### config.mk
export PLATFORM = asap7
export DESIGN_NAME = fft_stage_scheduler
export DESIGN_NICKNAME = d
export VERILOG_FILES = /design/src/rtl/fft_pkg.sv /design/src/rtl/fft_addr_gen.sv /design/src/rtl/fft_stage_scheduler.sv
export SDC_FILE = /design/constraint.sdc
export NUM_CORES = 1
export LEC_CHECK = 0
export BUFFER_PORTS_ARGS = -buffer_cell BUFx2_ASAP7_75t_R
export CORE_AREA = 1 1 17.7 17.9
export CORNER = TC
export DETAILED_ROUTE_END_ITERATION = 8
export DIE_AREA = 0 0 18.7 18.9
export PLACE_DENSITY_LB_ADDON = 0.3
export SLEW_MARGIN = 20
export SYNTH_ARGS = -nofsm -noshare
export SYNTH_HDL_FRONTEND = slang
export SYNTH_SLANG_ARGS = --single-unit
### constraint.sdc
# times in ps, capacitances in fF
create_clock -name clk -period 741 [get_ports clk]
set_input_delay 74.1 -clock clk [delete_from_list [all_inputs] [get_ports clk]]
set_output_delay 74.1 -clock clk [all_outputs]
set_load 3 [all_outputs]
### src/rtl/fft_pkg.sv
// Shared types and helpers for the FFT stage scheduler: FSM state encoding,
// default butterfly latency, memory read latency and complex {re,im} helpers.
package fft_pkg;

  typedef enum logic [1:0] {S_IDLE, S_ISSUE, S_DRAIN} sched_state_t;

  localparam int BF_LATENCY_DEF = 3;
  localparam int MEM_RD_LAT     = 1;
  localparam int CPX_MAX_W      = 32;

  function automatic logic [2*CPX_MAX_W-1:0] cpx_mask(input int unsigned w);
    return (64'd1 << w) - 64'd1;
  endfunction

  function automatic logic [CPX_MAX_W-1:0] cpx_re(input logic [2*CPX_MAX_W-1:0] z,
                                                  input int unsigned w);
    return CPX_MAX_W'((z >> w) & cpx_mask(w));
  endfunction

  function automatic logic [CPX_MAX_W-1:0] cpx_im(input logic [2*CPX_MAX_W-1:0] z,
                                                  input int unsigned w);
    return CPX_MAX_W'(z & cpx_mask(w));
  endfunction

  function automatic logic [2*CPX_MAX_W-1:0] cpx_pack(input logic [CPX_MAX_W-1:0] re,
                                                      input logic [CPX_MAX_W-1:0] im,
                                                      input int unsigned w);
    return ((64'(re) & cpx_mask(w)) << w) | (64'(im) & cpx_mask(w));
  endfunction

endpackage

### src/rtl/fft_addr_gen.sv
// Radix-2 DIT in-place address generator: (stage, butterfly j) -> operand
// pair addresses and twiddle ROM index. Purely combinational.
module fft_addr_gen
  import fft_pkg::*;
#(
  parameter int LOG2N = 10,
  parameter int SW    = 4
) (
  input  logic [SW-1:0]    stage,
  input  logic [LOG2N-2:0] j,
  output logic [LOG2N-1:0] addr_a,
  output logic [LOG2N-1:0] addr_b,
  output logic [LOG2N-2:0] tw_addr
);
  localparam int AW = LOG2N;

  logic [AW-1:0] jx, half, k;

  assign jx   = {1'b0, j};
  assign half = AW'(1) << stage;
  assign k    = jx & (half - AW'(1));

  // Insert a zero at bit position 'stage' of j to get the A index; B sets it.
  assign addr_a  = ((jx >> stage) << (int'(stage) + 1)) | k;
  assign addr_b  = addr_a | half;
  assign tw_addr = k[AW-2:0] << (LOG2N - 1 - int'(stage));

endmodule

### src/rtl/fft_stage_scheduler.sv
// In-place radix-2 DIT FFT sequencer: walks all stages, issues RAM/ROM reads
// to the butterfly and writes results back. FFT_SCHED_INVERSE_EN adds i_inverse.
module fft_stage_scheduler
  import fft_pkg::*;
#(
  parameter  int FFT_LENGTH    = 1024,
  parameter  int DATA_WIDTH    = 24,
  parameter  int TWIDDLE_WIDTH = 24,
  parameter  int BF_LATENCY    = BF_LATENCY_DEF,
  localparam int LOG2N         = $clog2(FFT_LENGTH),
  localparam int ADDR_WIDTH    = LOG2N,
  localparam int TW_ADDR_WIDTH = LOG2N - 1
) (
  input  logic                       clk,
  input  logic                       reset,
  input  logic                       i_start,
`ifdef FFT_SCHED_INVERSE_EN
  input  logic                       i_inverse,
`endif
  output logic                       o_busy,
  output logic                       o_done,
  output logic                       o_error,
  output logic                       o_rd_en,
  output logic [ADDR_WIDTH-1:0]      o_rd_addr_a,
  output logic [ADDR_WIDTH-1:0]      o_rd_addr_b,
  input  logic [2*DATA_WIDTH-1:0]    i_rd_data_a,
  input  logic [2*DATA_WIDTH-1:0]    i_rd_data_b,
  output logic [TW_ADDR_WIDTH-1:0]   o_tw_addr,
  input  logic [2*TWIDDLE_WIDTH-1:0] i_tw_data,
  output logic                       o_bf_start,
  output logic [2*DATA_WIDTH-1:0]    o_bf_a,
  output logic [2*DATA_WIDTH-1:0]    o_bf_b,
  output logic [2*TWIDDLE_WIDTH-1:0] o_bf_twiddle,
  input  logic                       i_bf_valid,
  input  logic [2*DATA_WIDTH-1:0]    i_bf_a,
  input  logic [2*DATA_WIDTH-1:0]    i_bf_b,
  output logic                       o_wr_en,
  output logic [ADDR_WIDTH-1:0]      o_wr_addr_a,
  output logic [ADDR_WIDTH-1:0]      o_wr_addr_b,
  output logic [2*DATA_WIDTH-1:0]    o_wr_data_a,
  output logic [2*DATA_WIDTH-1:0]    o_wr_data_b
);
  localparam int STAGES = MEM_RD_LAT + BF_LATENCY - 1;
  localparam int SW     = (LOG2N > 1) ? $clog2(LOG2N) : 1;
  localparam int JW     = LOG2N - 1;
  localparam int CW     = $clog2(BF_LATENCY + 3) + 1;
  localparam int QW     = $clog2(BF_LATENCY + 2);
  localparam logic [JW-1:0] J_LAST = JW'(FFT_LENGTH/2 - 1);
  localparam logic [SW-1:0] S_LAST = SW'(LOG2N - 1);

  sched_state_t state;
  logic [SW-1:0] stage, nxt_stage;
  logic [JW-1:0] j, nxt_j;
  logic          launch, accept, wr_en, err_evt;
  logic [CW-1:0] inflight, inflight_nxt;
  logic [QW-1:0] quiet;

  logic [ADDR_WIDTH-1:0]    gen_a, gen_b;
  logic [TW_ADDR_WIDTH-1:0] gen_tw;

  logic [STAGES:0]                 vld_pipe;
  logic [STAGES:0][ADDR_WIDTH-1:0] tag_a, tag_b;

  assign accept       = (state == S_IDLE) && i_start;
  assign wr_en        = i_bf_valid && vld_pipe[STAGES] && (inflight != '0);
  // Results still leaving the butterfly right after a reset are not errors.
  assign err_evt      = i_bf_valid && !wr_en && (quiet == '0);
  assign inflight_nxt = inflight + CW'(o_rd_en) - CW'(wr_en);

  always_comb begin
    launch    = 1'b0;
    nxt_stage = stage;
    nxt_j     = j;
    case (state)
      S_IDLE: if (i_start) begin
        launch    = 1'b1;
        nxt_stage = '0;
        nxt_j     = '0;
      end
      S_ISSUE: if (j != J_LAST) begin
        launch = 1'b1;
        nxt_j  = j + JW'(1);
      end
      S_DRAIN: if (inflight_nxt == '0 && stage != S_LAST) begin
        launch    = 1'b1;
        nxt_stage = stage + SW'(1);
        nxt_j     = '0;
      end
      default: ;
    endcase
  end

  fft_addr_gen #(.LOG2N(LOG2N), .SW(SW)) u_addr_gen (
    .stage   (nxt_stage),
    .j       (nxt_j),
    .addr_a  (gen_a),
    .addr_b  (gen_b),
    .tw_addr (gen_tw)
  );

  always_ff @(posedge clk) begin
    if (reset) begin
      state       <= S_IDLE;
      stage       <= '0;
      j           <= '0;
      o_rd_en     <= 1'b0;
      o_rd_addr_a <= '0;
      o_rd_addr_b <= '0;
      o_tw_addr   <= '0;
      o_busy      <= 1'b0;
      o_done      <= 1'b0;
      o_error     <= 1'b0;
      inflight    <= '0;
      quiet       <= QW'(BF_LATENCY + 1);
    end else begin
      stage       <= nxt_stage;
      j           <= nxt_j;
      o_rd_en     <= launch;
      o_rd_addr_a <= launch ? gen_a  : '0;
      o_rd_addr_b <= launch ? gen_b  : '0;
      o_tw_addr   <= launch ? gen_tw : '0;
      inflight    <= inflight_nxt;
      o_done      <= 1'b0;
      o_error     <= (o_error && !accept) || err_evt;
      if (quiet != '0) quiet <= quiet - QW'(1);
      case (state)
        S_IDLE: if (i_start) begin
          state  <= S_ISSUE;
          o_busy <= 1'b1;
        end
        S_ISSUE: if (j == J_LAST) state <= S_DRAIN;
        S_DRAIN: if (inflight_nxt == '0) begin
          if (stage == S_LAST) begin
            state  <= S_IDLE;
            o_busy <= 1'b0;
            o_done <= 1'b1;
          end else begin
            state  <= S_ISSUE;
          end
        end
        default: state <= S_IDLE;
      endcase
    end
  end

  // Write-address tag line: each read's addresses ride along until its result returns.
  always_ff @(posedge clk) begin
    if (reset) begin
      vld_pipe <= '0;
      tag_a    <= '0;
      tag_b    <= '0;
    end else begin
      vld_pipe <= {vld_pipe[STAGES-1:0], o_rd_en};
      tag_a    <= {tag_a[STAGES-1:0], o_rd_addr_a};
      tag_b    <= {tag_b[STAGES-1:0], o_rd_addr_b};
    end
  end

  assign o_bf_start = vld_pipe[MEM_RD_LAT-1];
  assign o_bf_a     = o_bf_start ? i_rd_data_a : '0;
  assign o_bf_b     = o_bf_start ? i_rd_data_b : '0;

`ifdef FFT_SCHED_INVERSE_EN
  logic                          inv_q;
  logic [CPX_MAX_W-1:0]          tw_re, tw_im, tw_im_sel;
  logic [2*CPX_MAX_W-1:0]        tw_pk;

  always_ff @(posedge clk) begin
    if (reset)       inv_q <= 1'b0;
    else if (accept) inv_q <= i_inverse;
  end

  assign tw_re        = cpx_re(64'(i_tw_data), TWIDDLE_WIDTH);
  assign tw_im        = cpx_im(64'(i_tw_data), TWIDDLE_WIDTH);
  assign tw_im_sel    = inv_q ? -tw_im : tw_im;
  assign tw_pk        = cpx_pack(tw_re, tw_im_sel, TWIDDLE_WIDTH);
  assign o_bf_twiddle = o_bf_start ? tw_pk[2*TWIDDLE_WIDTH-1:0] : '0;
`else
  assign o_bf_twiddle = o_bf_start ? i_tw_data : '0;
`endif

  assign o_wr_en     = wr_en;
  assign o_wr_addr_a = wr_en ? tag_a[STAGES] : '0;
  assign o_wr_addr_b = wr_en ? tag_b[STAGES] : '0;
  assign o_wr_data_a = wr_en ? i_bf_a : '0;
  assign o_wr_data_b = wr_en ? i_bf_b : '0;

endmodule

### Word level (Yosys, flattened, before mapping)

Index checks and enable logic that the tools add are counted.

* register bits after elaboration: 139
* input bits: 244
* RAM bits: 0
* bits in latches: 0
* memories kept: 0
* bits in read-only memories: 0
* output and inout bits: 295

* muxes and demuxes: 28
* $mul: 0
* eq/ne operators: 10
* add/sub/neg operators: 8
* magnitude comparators: 0
* bitwise gates (word level): 6
* div/mod/pow operators: 0
* reductions and logical operators: 20
* shifts and indexed selects: 4

Operators with widths (number)
* 2-to-1 mux 48 bit: 5
* << shifter 10 x 32 -> 10 bit: 1
* << shifter 9 x 32 -> 9 bit: 1
* 2-to-1 mux 9 bit: 3
* case mux 9 bit (3 select lines): 1
* 2-to-1 mux 10 bit: 2
* OR 10 bit: 2
* bitwise AND 9 x 10 -> 10 bit: 1
* << shifter 1 x 4 -> 10 bit (first input constant): 1
* right shift 9 x 4 -> 10 bit: 1
* subtractor 10 x 1 -> 10 bit (second input constant): 1
* adder 9 x 1 -> 9 bit (second input constant): 1
* equality test 9 bit (second input constant): 1
* inequality test 9 bit (second input constant): 1
* 2-to-1 mux 1 bit: 8
* 2-to-1 mux 4 bit: 2
* inequality test 2 bit (second input constant): 4
* case mux 4 bit (2 select lines): 1
* logical AND 1 bit: 7
* 2-to-1 mux 2 bit: 3
* case mux 2 bit (3 select lines): 1
* adder 4 x 1 -> 5 bit (second input constant): 1
* subtractor 4 x 4 -> 5 bit (first input constant): 1
* adder 4 x 1 -> 4 bit: 1
* 22 further kinds: 25

### Depth between registers and ports, before layout

Gate-level depths: netlist (run 1).

* depth after elaboration: 12
* depth in mapped cells: 19
* depth with buffers taken out: 16

### Hierarchy

Synthesis (run 1) repeated with hierarchy kept, for this count alone.

* cells, all modules: 955
* area total of the unflattened synthesis: 115.459 µm²

By module, submodules not included
* fft_stage_scheduler: instances 1, cells each 761, area each 95.324 µm², seq. area each 40.532 µm²
* fft_addr_gen: instances 1, cells each 194, area each 20.135 µm², seq. area each 0.000 µm²

### Worst setup path before layout (run 1)

Ideal clock, no wire load.

* kind: flip-flop to flip-flop
* start: register inflight[2]
* end: register o_rd_addr_b[5]
* cell stages (with the launch flop): 19
* clock period less this slack: 640.6 ps
* buffers on the path: 2
* path slack: 100.4 ps
* setup time: 5.8 ps
* arrival time: 634.8 ps
* path through: DFFHQNx1 AND4x1 OR4x1 AO21x1 BUFx6f FAx1 XNOR2x2 XNOR2x2 OR2x2 AOI21x1 AND4x1 AOI221x1 AND2x2 BUFx6f AO33x2 OAI21x1 AOI221x1 OR4x1 AO22x2

* longest elaborated chain between the ends: 12
* elaborated cells between the ends (all ways): 22
* those cells by class: add/sub (4); shift (3); mux (6); bitwise (4); reduce/logical (5)

RTL lines
* from (decl): RTL line fft_stage_scheduler.sv:55 `logic [CW-1:0] inflight, inflight_nxt;`
* from (signal assigned): RTL line fft_stage_scheduler.sv:122 `inflight <= inflight_nxt;`
* branches (longest 2 deep; another with adder 4 x 1 -> 4 bit)
* subtractor 4 x 1 -> 4 bit (*): RTL line fft_stage_scheduler.sv:68 `assign inflight_nxt = inflight + CW'(o_rd_en) - CW'(wr_en);`
* zero test 4 bit (*): RTL line fft_stage_scheduler.sv:84 `S_DRAIN: if (inflight_nxt == '0 && stage != S_LAST) begin`
* logical AND 1 bit (*): RTL line fft_stage_scheduler.sv:84
* 2-to-1 mux 4 bit: RTL line fft_stage_scheduler.sv:84
* case mux 4 bit (2 select lines): RTL line fft_stage_scheduler.sv:74 `case (state)`
* << shifter 1 x 4 -> 10 bit: RTL line fft_addr_gen.sv:20 `assign half = AW'(1) << stage;`
* subtractor 10 x 1 -> 10 bit: RTL line fft_addr_gen.sv:21 `assign k = jx & (half - AW'(1));`
* bitwise AND 9 x 10 -> 10 bit: RTL line fft_addr_gen.sv:21
* OR 10 bit: RTL line fft_addr_gen.sv:24 `assign addr_a = ((jx >> stage) << (int'(stage) + 1)) | k;`
* OR 10 bit: RTL line fft_addr_gen.sv:25 `assign addr_b = addr_a | half;`
* to (signal assigned): RTL line fft_stage_scheduler.sv:120 `o_rd_addr_b <= launch ? gen_b : '0;`
* to (decl): RTL line fft_stage_scheduler.sv:25 `output logic [ADDR_WIDTH-1:0] o_rd_addr_b,`

Every way passes the cells marked *.
A chain may end at the register's enable or synchronous reset.

### Worst setup path after layout (run 1)

Same ends and word-level chain as after synthesis.

==> flow_summary.json, run 1 <==
{
  "multiInputGateArea_um2": 63.5,
  "routed.top_layer": "M5",
  "syn_area_per_cell_um2": 0.121,
  "ir_worst_vdd_uv": 1550,
  "syn_area_um2": 111,
  "cts_tree": "built",
  "synth-async-reset-ratio": 0,
  "r2r_slack_ps": 38,
  "syn_inst": 918,
  "yosysMostFrequentCell": "AND2x2",
  "hold_path.class": "in -> reg",
  "drt-initial-drc-count": 359,
  "route.m4.wl_um": 1220,
  "yosys.area.top_type": "DFFHQNx1",
  "nFillCells": 1500,
  "finalCriticalPeriod_ps": 703,
  "cts_post_setup_buffers_inserted": 0,
  "syn2layout_area_growth_pct": 42.1,
  "dp_worst_setup_slack_ps": 42.4,
  "fp.dieW_um": 18.7,
  "dieArea_um2": 353,
  "dp.cells": 1531,
  "diodes": 0,
  "drt_pre_antenna_iters": 4,
  "powerDensity_nw_per_um2": 3470,
  "critPathCaptureType": "flip-flop",
  "synthFlopType": "DFFHQNx1",
  "relSlewSlack": 0.317,
  "gp_congestion": 0.691,
  "p_comb_frac": 0.152,
  "drive_above_1_share": 0.656,
  "fin_cells": 1565,
  "row_count": 62,
  "insertion_delay_ps": 87,
  "numCtsBuffers": 17,
  "root_buffer": "BUFx4",
  "swShare": 0.306,
  "ys_seq_elements": 139,
  "pwr-share-seq": 0.417,
  "timing.fmax_ghz": 1.42,
  "synth_top_area_frac": 0.364,
  "dr_wl_m3_um": 1760,
  "dp_hpwl_um": 4100,
  "setup.worst_path.class": "reg -> reg",
  "drt_wl_total_um": 4880,
  "design.core.area_um2": 278,
  "hold_violations": 0,
  "grt_pass1_wl_um": 6580,
  "arrival_ps": 780,
  "wl_per_cell_um": 3.12,
  "finalSetupTns_ps": 0,
  "synth_commonest_cells": "AND2x2 (274), DFFHQNx1 (139), NOR2x1 (126)",
  "start_util": 0.400,
  "yosysWarnings": 1,
  "grt_usage": 0.159,
  "ctsHoldBuffers": 0,
  "vias_per_cell": 6.96,
  "synthTopCellsByArea": "DFFHQNx1 (36%), AND2x2 (22%), NOR2x1 (9.9%)",
  "path_max_fanout": 15,
  "ant_nets": 0,
  "period_share": 0.949,
  "grt_pass1_vias": 9814,
  "fin_worst_skew_ps": 6.45,
  "setup_viol": 0,
  "drc": 0,
  "worstMarginPinSlew_ps": 219,
  "grt_overflow_total": 0,
  "internal_power_mw": 0.381,
  "worstPathRequired_ps": 819,
  "cts_buffer_depth": 2,
  "grt_setup_unrepaired": "false",
  "drv_slew": 0,
  "switchingPower_mw": 0.168,
  "synth_seq_area_share": 0.364,
  "clock_sinks": 139,
  "clkTransAtPathRegs_ps": 18,
  "die_height_um": 18.9,
  "cts_resized": 0,
  "port-buffer-count": 538,
  "power.clock.fraction": 0.431,
  "setup_slack_ps": 38.1,
  "regArea_um2": 40.5,
  "synth_nets": 1163,
  "synth_cell_types": 38,
  "pin_count": 539,
  "leakagePower_nw": 173,
  "cts_htree_levels": 4,
  "drt-m2-wl_um": 1490,
  "status": "finished clean",
  "final_nets": 1673,
  "cp-start-kind": "flip-flop",
  "num_vias": 10900,
  "grt_max_degree": 76,
  "drv_cap": 0
}
[layout make-up]
cell class / count / area share
Clock inverter: 15 / 0.0220
Tap cell: 124 / 0.0229
Sequential cell: 139 / 0.256
Multi-Input combinational cell: 657 / 0.401
Clock buffer: 17 / 0.0213
Inverter: 62 / 0.0174
Timing Repair Buffer: 551 / 0.259
[worst paths after layout]
check	startpoint	endpoint	depth (start not counted)
max reg2reg	inflight[2]$_SDFF_PP0_	o_rd_addr_b[5]$_SDFF_PP0_	17
min reg2reg	tag_b[15]$_SDFF_PP0_	tag_b[25]$_SDFF_PP0_	1
min	i_bf_valid	o_error$_SDFF_PP0_	3
max	inflight[2]$_SDFF_PP0_	o_rd_addr_b[5]$_SDFF_PP0_	17
[state kept, by name (all words and copies together), names as in the netlist]
name         cells
o_rd_addr_a     10
o_tw_addr        9
stage            4
vld_pipe         4
o_busy           1
quiet            3
tag_a           40
o_rd_en          1
o_error          1
o_done           1
o_rd_addr_b     10
state            2
inflight         4
tag_b           40
j                9
[through the flow]
stage	utilization	power (mW)	cell area, um^2	hold WS, ps
floorplan	-	0.283	111	48.9
global placement	0.541	0.319	151	48.8
detailed placement	0.541	0.320	151	49.1
CTS	0.566	0.550	158	37.9
global route	0.568	0.560	158	35.7
finish	0.568	0.549	158	39.5
[cells in the final DEF, fill, tap and decap left out, types with 3 or more instances in the layout]
cell        count
CKINVDCx10      3
AO33x2          6
INVx1          60
INVx5           3
OAI21x1        15
OR2x2          12
BUFx10         16
AO221x1         5
AND4x1          7
XNOR2x2         5
NAND3x1         4
AND2x2        274
INVx8           4
OR4x1           8
BUFx2         537
OR3x1          14
NAND2x1        27
DFFHQNx1      139
AND3x1         31
BUFx3          10
AND5x1          3
AOI221x1        5
OA21x2         28
AO21x1         32
AO32x1          4
OA211x2        18
OA31x2          7
AOI21x1        11
NOR2x1        126
[kinds of logic (layout without fill, tap and decap cells)]
kind of cell,after synthesis,after routing,synth area share
AND/OR/NAND/NOR,508,508,0.406
AO/OA/AOI/OAI,142,142,0.155
flip-flops,139,139,0.364
buffers and inverters,122,645,0.0651
XOR/XNOR,5,5,0.00721
adder cells (fa/ha/maj),2,2,0.00301
[critical path: stages (launching register included)]
cell,delay [ps]
DFFHQNx1,69
AND4x1,31
OR4x1,48
AO21x1,39
FAx1,31
XNOR2x2,42
XNOR2x2,28
OR2x2,26
AOI21x1,33
AND4x1,43
AO221x1,64
BUFx3,52
AND2x2,30
NOR2x1,30
AND2x2,31
OA31x2,25
OR4x1,38
AO22x2,27
[layer usage]
metal	vias up	track usage
M1	3982	-
M2	5348	0.308
M3	1181	0.241
M4	376	0.177
M5	0	0.0804
M6	0	0
M7	-	0
[power groups by stage]
stage,clock [mW],combinational [mW],sequential (mW)
after floorplan,0,0.0467,0.236
after global placement,0,0.0821,0.237
after CTS,0.238,0.0830,0.229
final,0.237,0.0833,0.229
after detailed placement,0,0.0824,0.237
after global routing,0.245,0.0862,0.229
Note: power is estimated with default switching activity, not from simulation.
==> inputs of run 2 (changes only) <==
--- a/config.mk
+++ b/config.mk
@@ -6,12 +6,15 @@
 export NUM_CORES = 1
 export LEC_CHECK = 0
 export BUFFER_PORTS_ARGS = -buffer_cell BUFx2_ASAP7_75t_R
-export CORE_AREA = 1 1 17.7 17.9
+export CORE_AREA = 1 1 17.5 17.7
 export CORNER = TC
 export DETAILED_ROUTE_END_ITERATION = 8
-export DIE_AREA = 0 0 18.7 18.9
+export DIE_AREA = 0 0 18.5 18.7
 export PLACE_DENSITY_LB_ADDON = 0.3
+export SETUP_SLACK_MARGIN = 30.0
 export SLEW_MARGIN = 20
 export SYNTH_ARGS = -nofsm -noshare
 export SYNTH_HDL_FRONTEND = slang
+export SYNTH_HIERARCHICAL = 1
+export SYNTH_MINIMUM_KEEP_SIZE = 0
 export SYNTH_SLANG_ARGS = --single-unit
==> flow_summary.json, run 2 <==
{
  "powerDensity_nw_per_um2": 3410,
  "dp_hpwl_um": 3980,
  "r2r_slack_ps": 49,
  "critPathCaptureType": "flip-flop",
  "cts_tree": "built",
  "port-buffer-count": 538,
  "diodes": 0,
  "r2r_start": "inflight[2]$_SDFF_PP0_",
  "timing.hold.ws_ps": 36.8,
  "grt_setup_unrepaired": "false",
  "path_max_fanout": 34,
  "die_height_um": 18.7,
  "setup.worst_path.class": "reg -> reg",
  "num_vias": 10900,
  "drv_slew": 0,
  "pin_count": 539,
  "synth_top_area_frac": 0.351,
  "grt_pass1_wl_um": 6430,
  "cp-start-kind": "flip-flop",
  "top_regs": "tag_a x40, tag_b x40",
  "placed_area_um2": 154,
  "synth_cell_types": 45,
  "final_common_cell": "BUFx2",
  "grt_overflow_total": 0,
  "hold_path.class": "in -> reg",
  "fp.dieW_um": 18.5,
  "timing.fmax_ghz": 1.45,
  "insertion_delay_ps": 87,
  "finalCriticalPeriod_ps": 692,
  "syn_area_per_cell_um2": 0.121,
  "drt_wl_total_um": 4720,
  "ys_seq_elements": 139,
  "synth_seq_area_share": 0.351,
  "synthTopCellsByArea": "DFFHQNx1 (35%), AND2x2 (20%), NOR2x1 (9.3%)",
  "design.core.area_um2": 271,
  "yosysWarnings": 33,
  "cts_htree_levels": 4,
  "status": "finished clean",
  "period_share": 0.934,
  "ir_worst_vdd_uv": 1710,
  "leakagePower_nw": 177,
  "arrival_ps": 762,
  "reg2reg_to": "o_rd_addr_a[8]$_SDFF_PP0_",
  "hold_start": "i_bf_valid",
  "start_util": 0.426,
  "setup_viol": 0,
  "final_core_util": 0.596,
  "synth-async-reset-ratio": 0,
  "mostFrequentLayoutCells": "BUFx2 (537), AND2x2 (268), DFFHQNx1 (139)",
  "power_mw": 0.550,
  "syn_area_um2": 115,
  "worstHoldEndpoint": "o_error$_SDFF_PP0_",
  "r2r_cells": 18,
  "syn2layout_area_growth_pct": 39.9,
  "drt_pre_antenna_iters": 4,
  "syn_inst": 955,
  "synth_commonest_cells": "AND2x2 (268), DFFHQNx1 (139), NOR2x1 (123)",
  "worstPathRequired_ps": 811,
  "clkTransAtPathRegs_ps": 19,
  "worstMarginPinSlew_ps": 206,
  "grt_usage": 0.158,
  "drc": 0,
  "final_nets": 1707,
  "wl_per_cell_um": 2.96,
  "synth_nets": 1200,
  "clock_sinks": 139,
  "final_cell_area_um2": 162,
  "vias_per_cell": 6.84,
  "ant_nets": 0,
  "drt-initial-drc-count": 299,
  "ctsHoldBuffers": 0,
  "dieArea_um2": 346,
  "finalSetupTns_ps": 0,
  "drv_cap": 0,
  "synthFlopType": "DFFHQNx1",
  "gp_congestion": 0.647,
  "grt_max_degree": 87,
  "grt_pass1_vias": 9945,
  "cts_buffer_depth": 2,
  "yosys.area.top_type": "DFFHQNx1",
  "relSlewSlack": 0.356,
  "whs_path_depth": 3,
  "row_count": 61,
  "yosysMostFrequentCell": "AND2x2",
  "root_buffer": "BUFx4",
  "hold_violations": 0,
  "fin_worst_skew_ps": 6.88,
  "drive_above_1_share": 0.658,
  "numCtsBuffers": 17
}
-- run 2: cell count changes in the layout (fill, tap and decap cells not counted), sizes merged, moves of 3 or more --
cell    before  now
AOI211       0    6
NAND2       27   23
OA211       18   14
OR2         12   17
AO33         6    1
AO32         4   12
OA31         7    2
OA21        28   24
AOI21       11   14
AOI22        1    4
OR3         14   19
AOI221       5    1
AND3        31   51
-- run 2: final cells by class --
| type | instances | area (um^2) |
|---|---|---|
| fill | 1477 | 110 |
| inverter | 66 | 3.00 |
| multi-input combinational | 686 | 66.7 |
| timing repair buffer | 552 | 40.5 |
| sequential | 139 | 40.5 |
| clock buffer | 17 | 3.37 |
| tap | 122 | 3.56 |
| clock inverter | 15 | 3.88 |
-- run 2: worst max-delay path: stages (launching register included) --
cell and delay, ps:
DFFHQNx1 70, AND3x1 29, OR4x1 51, AO21x1 31
FAx1 24, XNOR2x2 41, XNOR2x2 28, OR2x2 27
NOR3x1 37, AND3x1 39, AO22x1 38, BUFx6f 40
NAND2x1 14, OA21x2 24, OR4x1 46, AO33x2 50
AO211x2 31, NAND3x1 14, AND3x2 29
-- run 2: layer usage --
metal	wire length (um)	global-route usage	vias up	share of wire
M1	-	-	4108	-
M2	1430	0.295	5314	0.30
M3	1620	0.233	1101	0.34
M4	1170	0.183	392	0.25
M5	487	0.0864	13	0.10
M6	15	0.00392	2	0.0032
M7	0	0	-	0
-- run 2: through the flow --
stage	setup slack, ps	cells
final	49.1	1597
after global routing	33.4	1597
after CTS	43.6	1597
after detailed placement	28.2	1565
after global placement	33.0	1565
after floorplan	90.6	955
-- run 2: worst max-delay path by stage --
| stage | cells after the start | from | slack [ps] | to |
|---|---|---|---|---|
| finish | 18 | inflight[2]$_SDFF_PP0_ | 49 | o_rd_addr_a[8]$_SDFF_PP0_ |
| global route | 18 | inflight[2]$_SDFF_PP0_ | 33 | o_rd_addr_a[8]$_SDFF_PP0_ |
| CTS | 18 | inflight[2]$_SDFF_PP0_ | 44 | o_rd_addr_a[2]$_SDFF_PP0_ |
| detailed placement | 19 | i_bf_valid | 28 | o_rd_addr_a[2]$_SDFF_PP0_ |
| global placement | 19 | i_bf_valid | 33 | o_rd_addr_a[2]$_SDFF_PP0_ |
| floorplan | 20 | inflight[2]$_SDFF_PP0_ | 91 | o_rd_addr_a[8]$_SDFF_PP0_ |
-- run 2: kinds of logic (layout without fill, tap and decap cells) --
kind of cell / after synthesis / after routing / share of synthesized area
simple gates: 538 / 538 / 0.424
fa+ha+maj: 1 / 1 / 0.00177
xor+xnor: 5 / 5 / 0.00695
flops: 139 / 139 / 0.351
compound gates: 142 / 142 / 0.145
buf+inv: 130 / 650 / 0.0712
-- run 2: repair_timing --
item | CTS | global route
resized for setup | 0 | 2
setup endpoints to repair | 0 | 15
hold endpoints to repair | 0 | 0
setup buffers | 0 | 0
-- run 2: power breakdown --
group	internal (mW)	switching (mW)
Clock	0.114	0.122
Sequential	0.226	0.00287
Combinational	0.0419	0.0436
Total	0.382	0.168
==> inputs of run 3 (changes only) <==
==> constraint.sdc (replaced) <==
# times in ps, capacitances in fF
create_clock -name clk -period 660 [get_ports clk]
set_input_delay 66 -clock clk [delete_from_list [all_inputs] [get_ports clk]]
set_output_delay 66 -clock clk [all_outputs]
set_load 3 [all_outputs]
==> flow_summary.json, run 3 (synthesis gave the netlist of run 2 again) <==
{
  "drv_slew": 0,
  "grt_usage": 0.159,
  "reg2reg_to": "o_rd_addr_a[5]$_SDFF_PP0_",
  "grt_setup_unrepaired": "true",
  "dp_hpwl_um": 4030,
  "timing.fmax_ghz": 1.60,
  "arrival_ps": 701,
  "root_buffer": "BUFx4",
  "grt_max_degree": 115,
  "drv_cap": 0,
  "setup.worst_path.class": "reg -> reg",
  "r2r_start": "inflight[1]$_SDFF_PP0_",
  "diodes": 0,
  "hold_path.class": "in -> reg",
  "drt-initial-drc-count": 373,
  "path_max_fanout": 7,
  "pin_count": 539,
  "power_mw": 0.624,
  "wl_per_cell_um": 2.93,
  "finalSetupTns_ps": 0,
  "cts_htree_levels": 4,
  "powerDensity_nw_per_um2": 3750,
  "top_regs": "tag_a x40, tag_b x40",
  "status": "finished clean",
  "ctsHoldBuffers": 0,
  "clkTransAtPathRegs_ps": 20,
  "num_vias": 11100,
  "mostFrequentLayoutCells": "BUFx2 (538), AND2x2 (267), DFFHQNx1 (139)",
  "ir_worst_vdd_uv": 2030,
  "leakagePower_nw": 187,
  "hold_violations": 0,
  "whs_path_depth": 2,
  "grt_overflow_total": 0,
  "relSlewSlack": 0.340,
  "syn2layout_area_growth_pct": 44.2,
  "critPathCaptureType": "flip-flop",
  "ant_nets": 0,
  "start_util": 0.426,
  "fin_worst_skew_ps": 7.39,
  "r2r_slack_ps": 36,
  "fp.dieW_um": 18.5,
  "dieArea_um2": 346,
  "crit_path_end": "o_rd_addr_a[5]$_SDFF_PP0_",
  "cp-start-kind": "flip-flop",
  "drt_pre_antenna_iters": 5,
  "row_count": 61,
  "numCtsBuffers": 17,
  "regArea_um2": 40.5,
  "crit_path_start": "inflight[1]$_SDFF_PP0_",
  "gp_congestion": 0.669,
  "final_nets": 1749,
  "grt_pass1_wl_um": 6530,
  "nFillCells": 1477,
  "worstPathRequired_ps": 737,
  "multiInputGateArea_um2": 67.1,
  "drive_above_1_share": 0.672,
  "final_common_cell": "BUFx2",
  "drt_wl_total_um": 4810,
  "cts_tree": "built",
  "setup_viol": 0,
  "clock_sinks": 139,
  "insertion_delay_ps": 86,
  "grt_pass1_vias": 10100,
  "drc": 0,
  "r2r_cells": 19,
  "die_height_um": 18.7,
  "design.core.area_um2": 271,
  "cts_buffer_depth": 2,
  "vias_per_cell": 6.79,
  "worstMarginPinSlew_ps": 211,
  "period_share": 0.945,
  "finalCriticalPeriod_ps": 624,
  "port-buffer-count": 538
}
-- run 3: changes by cell type in the layout (fill, tap and decap cells not counted), moves of 2 or more --
cell,change
BUFx3,+34
BUFx6f,+4
CKINVDCx9p33,+2
BUFx16f,+2
-- run 3: power by group --
part	internal, mW	switching, mW
sequential	0.253	0.00288
combinational	0.0524	0.0515
clock	0.128	0.136
-- run 3: per-stage QoR --
stage / setup slack, ps / util / hold slack, ps / instance area, um^2 / instances
global placement: 2.73 / 0.575 / 48.8 / 156 / 1583
CTS: 32.6 / 0.604 / 38.9 / 164 / 1618
floorplan: 30.5 / - / 48.9 / 116 / 955
finish: 36.0 / 0.614 / 37.3 / 166 / 1639
global route: 27.0 / 0.614 / 38.2 / 166 / 1639
detailed placement: -0.904 / 0.575 / 49.1 / 156 / 1583
-- run 3: area by class of cell --
type,instances,share of cell area
sequential,139,0.243
inverter,66,0.0181
timing repair buffer,594,0.270
tap,122,0.0214
clock inverter,15,0.0238
clock buffer,17,0.0202
multi-input combinational,686,0.403
-- run 3: critical path, cell delays in order, from the launching register on --
cell and delay (ps):
DFFHQNx1 56, AND3x1 23, OR4x1 40, AO21x1 31, FAx1 27, XNOR2x2 41, XNOR2x2 29, OR2x2 25
NOR3x2 22, BUFx6f 26, AND3x4 27, AO22x2 32, BUFx6f 24, AND2x4 21, AO21x2 31, AND2x2 23
OR4x1 35, OA211x2 42, OA33x2 38, AND3x2 19
-- run 3: worst min-delay path by stage --
| stage | startpoint | endpoint | slack (ps) |
|---|---|---|---|
| floorplan | tag_a[0]$_SDFF_PP0_ | tag_a[10]$_SDFF_PP0_ | 49 |
| global placement | tag_a[4]$_SDFF_PP0_ | tag_a[14]$_SDFF_PP0_ | 49 |
| detailed placement | tag_a[3]$_SDFF_PP0_ | tag_a[13]$_SDFF_PP0_ | 49 |
| CTS | reset | tag_b[19]$_SDFF_PP0_ | 39 |
| global route | reset | tag_b[19]$_SDFF_PP0_ | 38 |
| finish | reset | tag_b[9]$_SDFF_PP0_ | 37 |
-- run 3: routing by layer --
metal,vias up,wire length [um],global-route usage
M5,6,435,0.0759
M7,-,0,0
M6,0,23,0.00766
M1,4191,-,-
M2,5440,1490,0.311
M4,361,1160,0.174
M3,1129,1700,0.239
-- run 3: timing repair --
action | in CTS | in global routing
setup endpoints to repair | 18 | 18
setup buffers | 3 | 18
cloned | 0 | 1
pin swaps | 0 | 10
resized for setup | 3 | 8
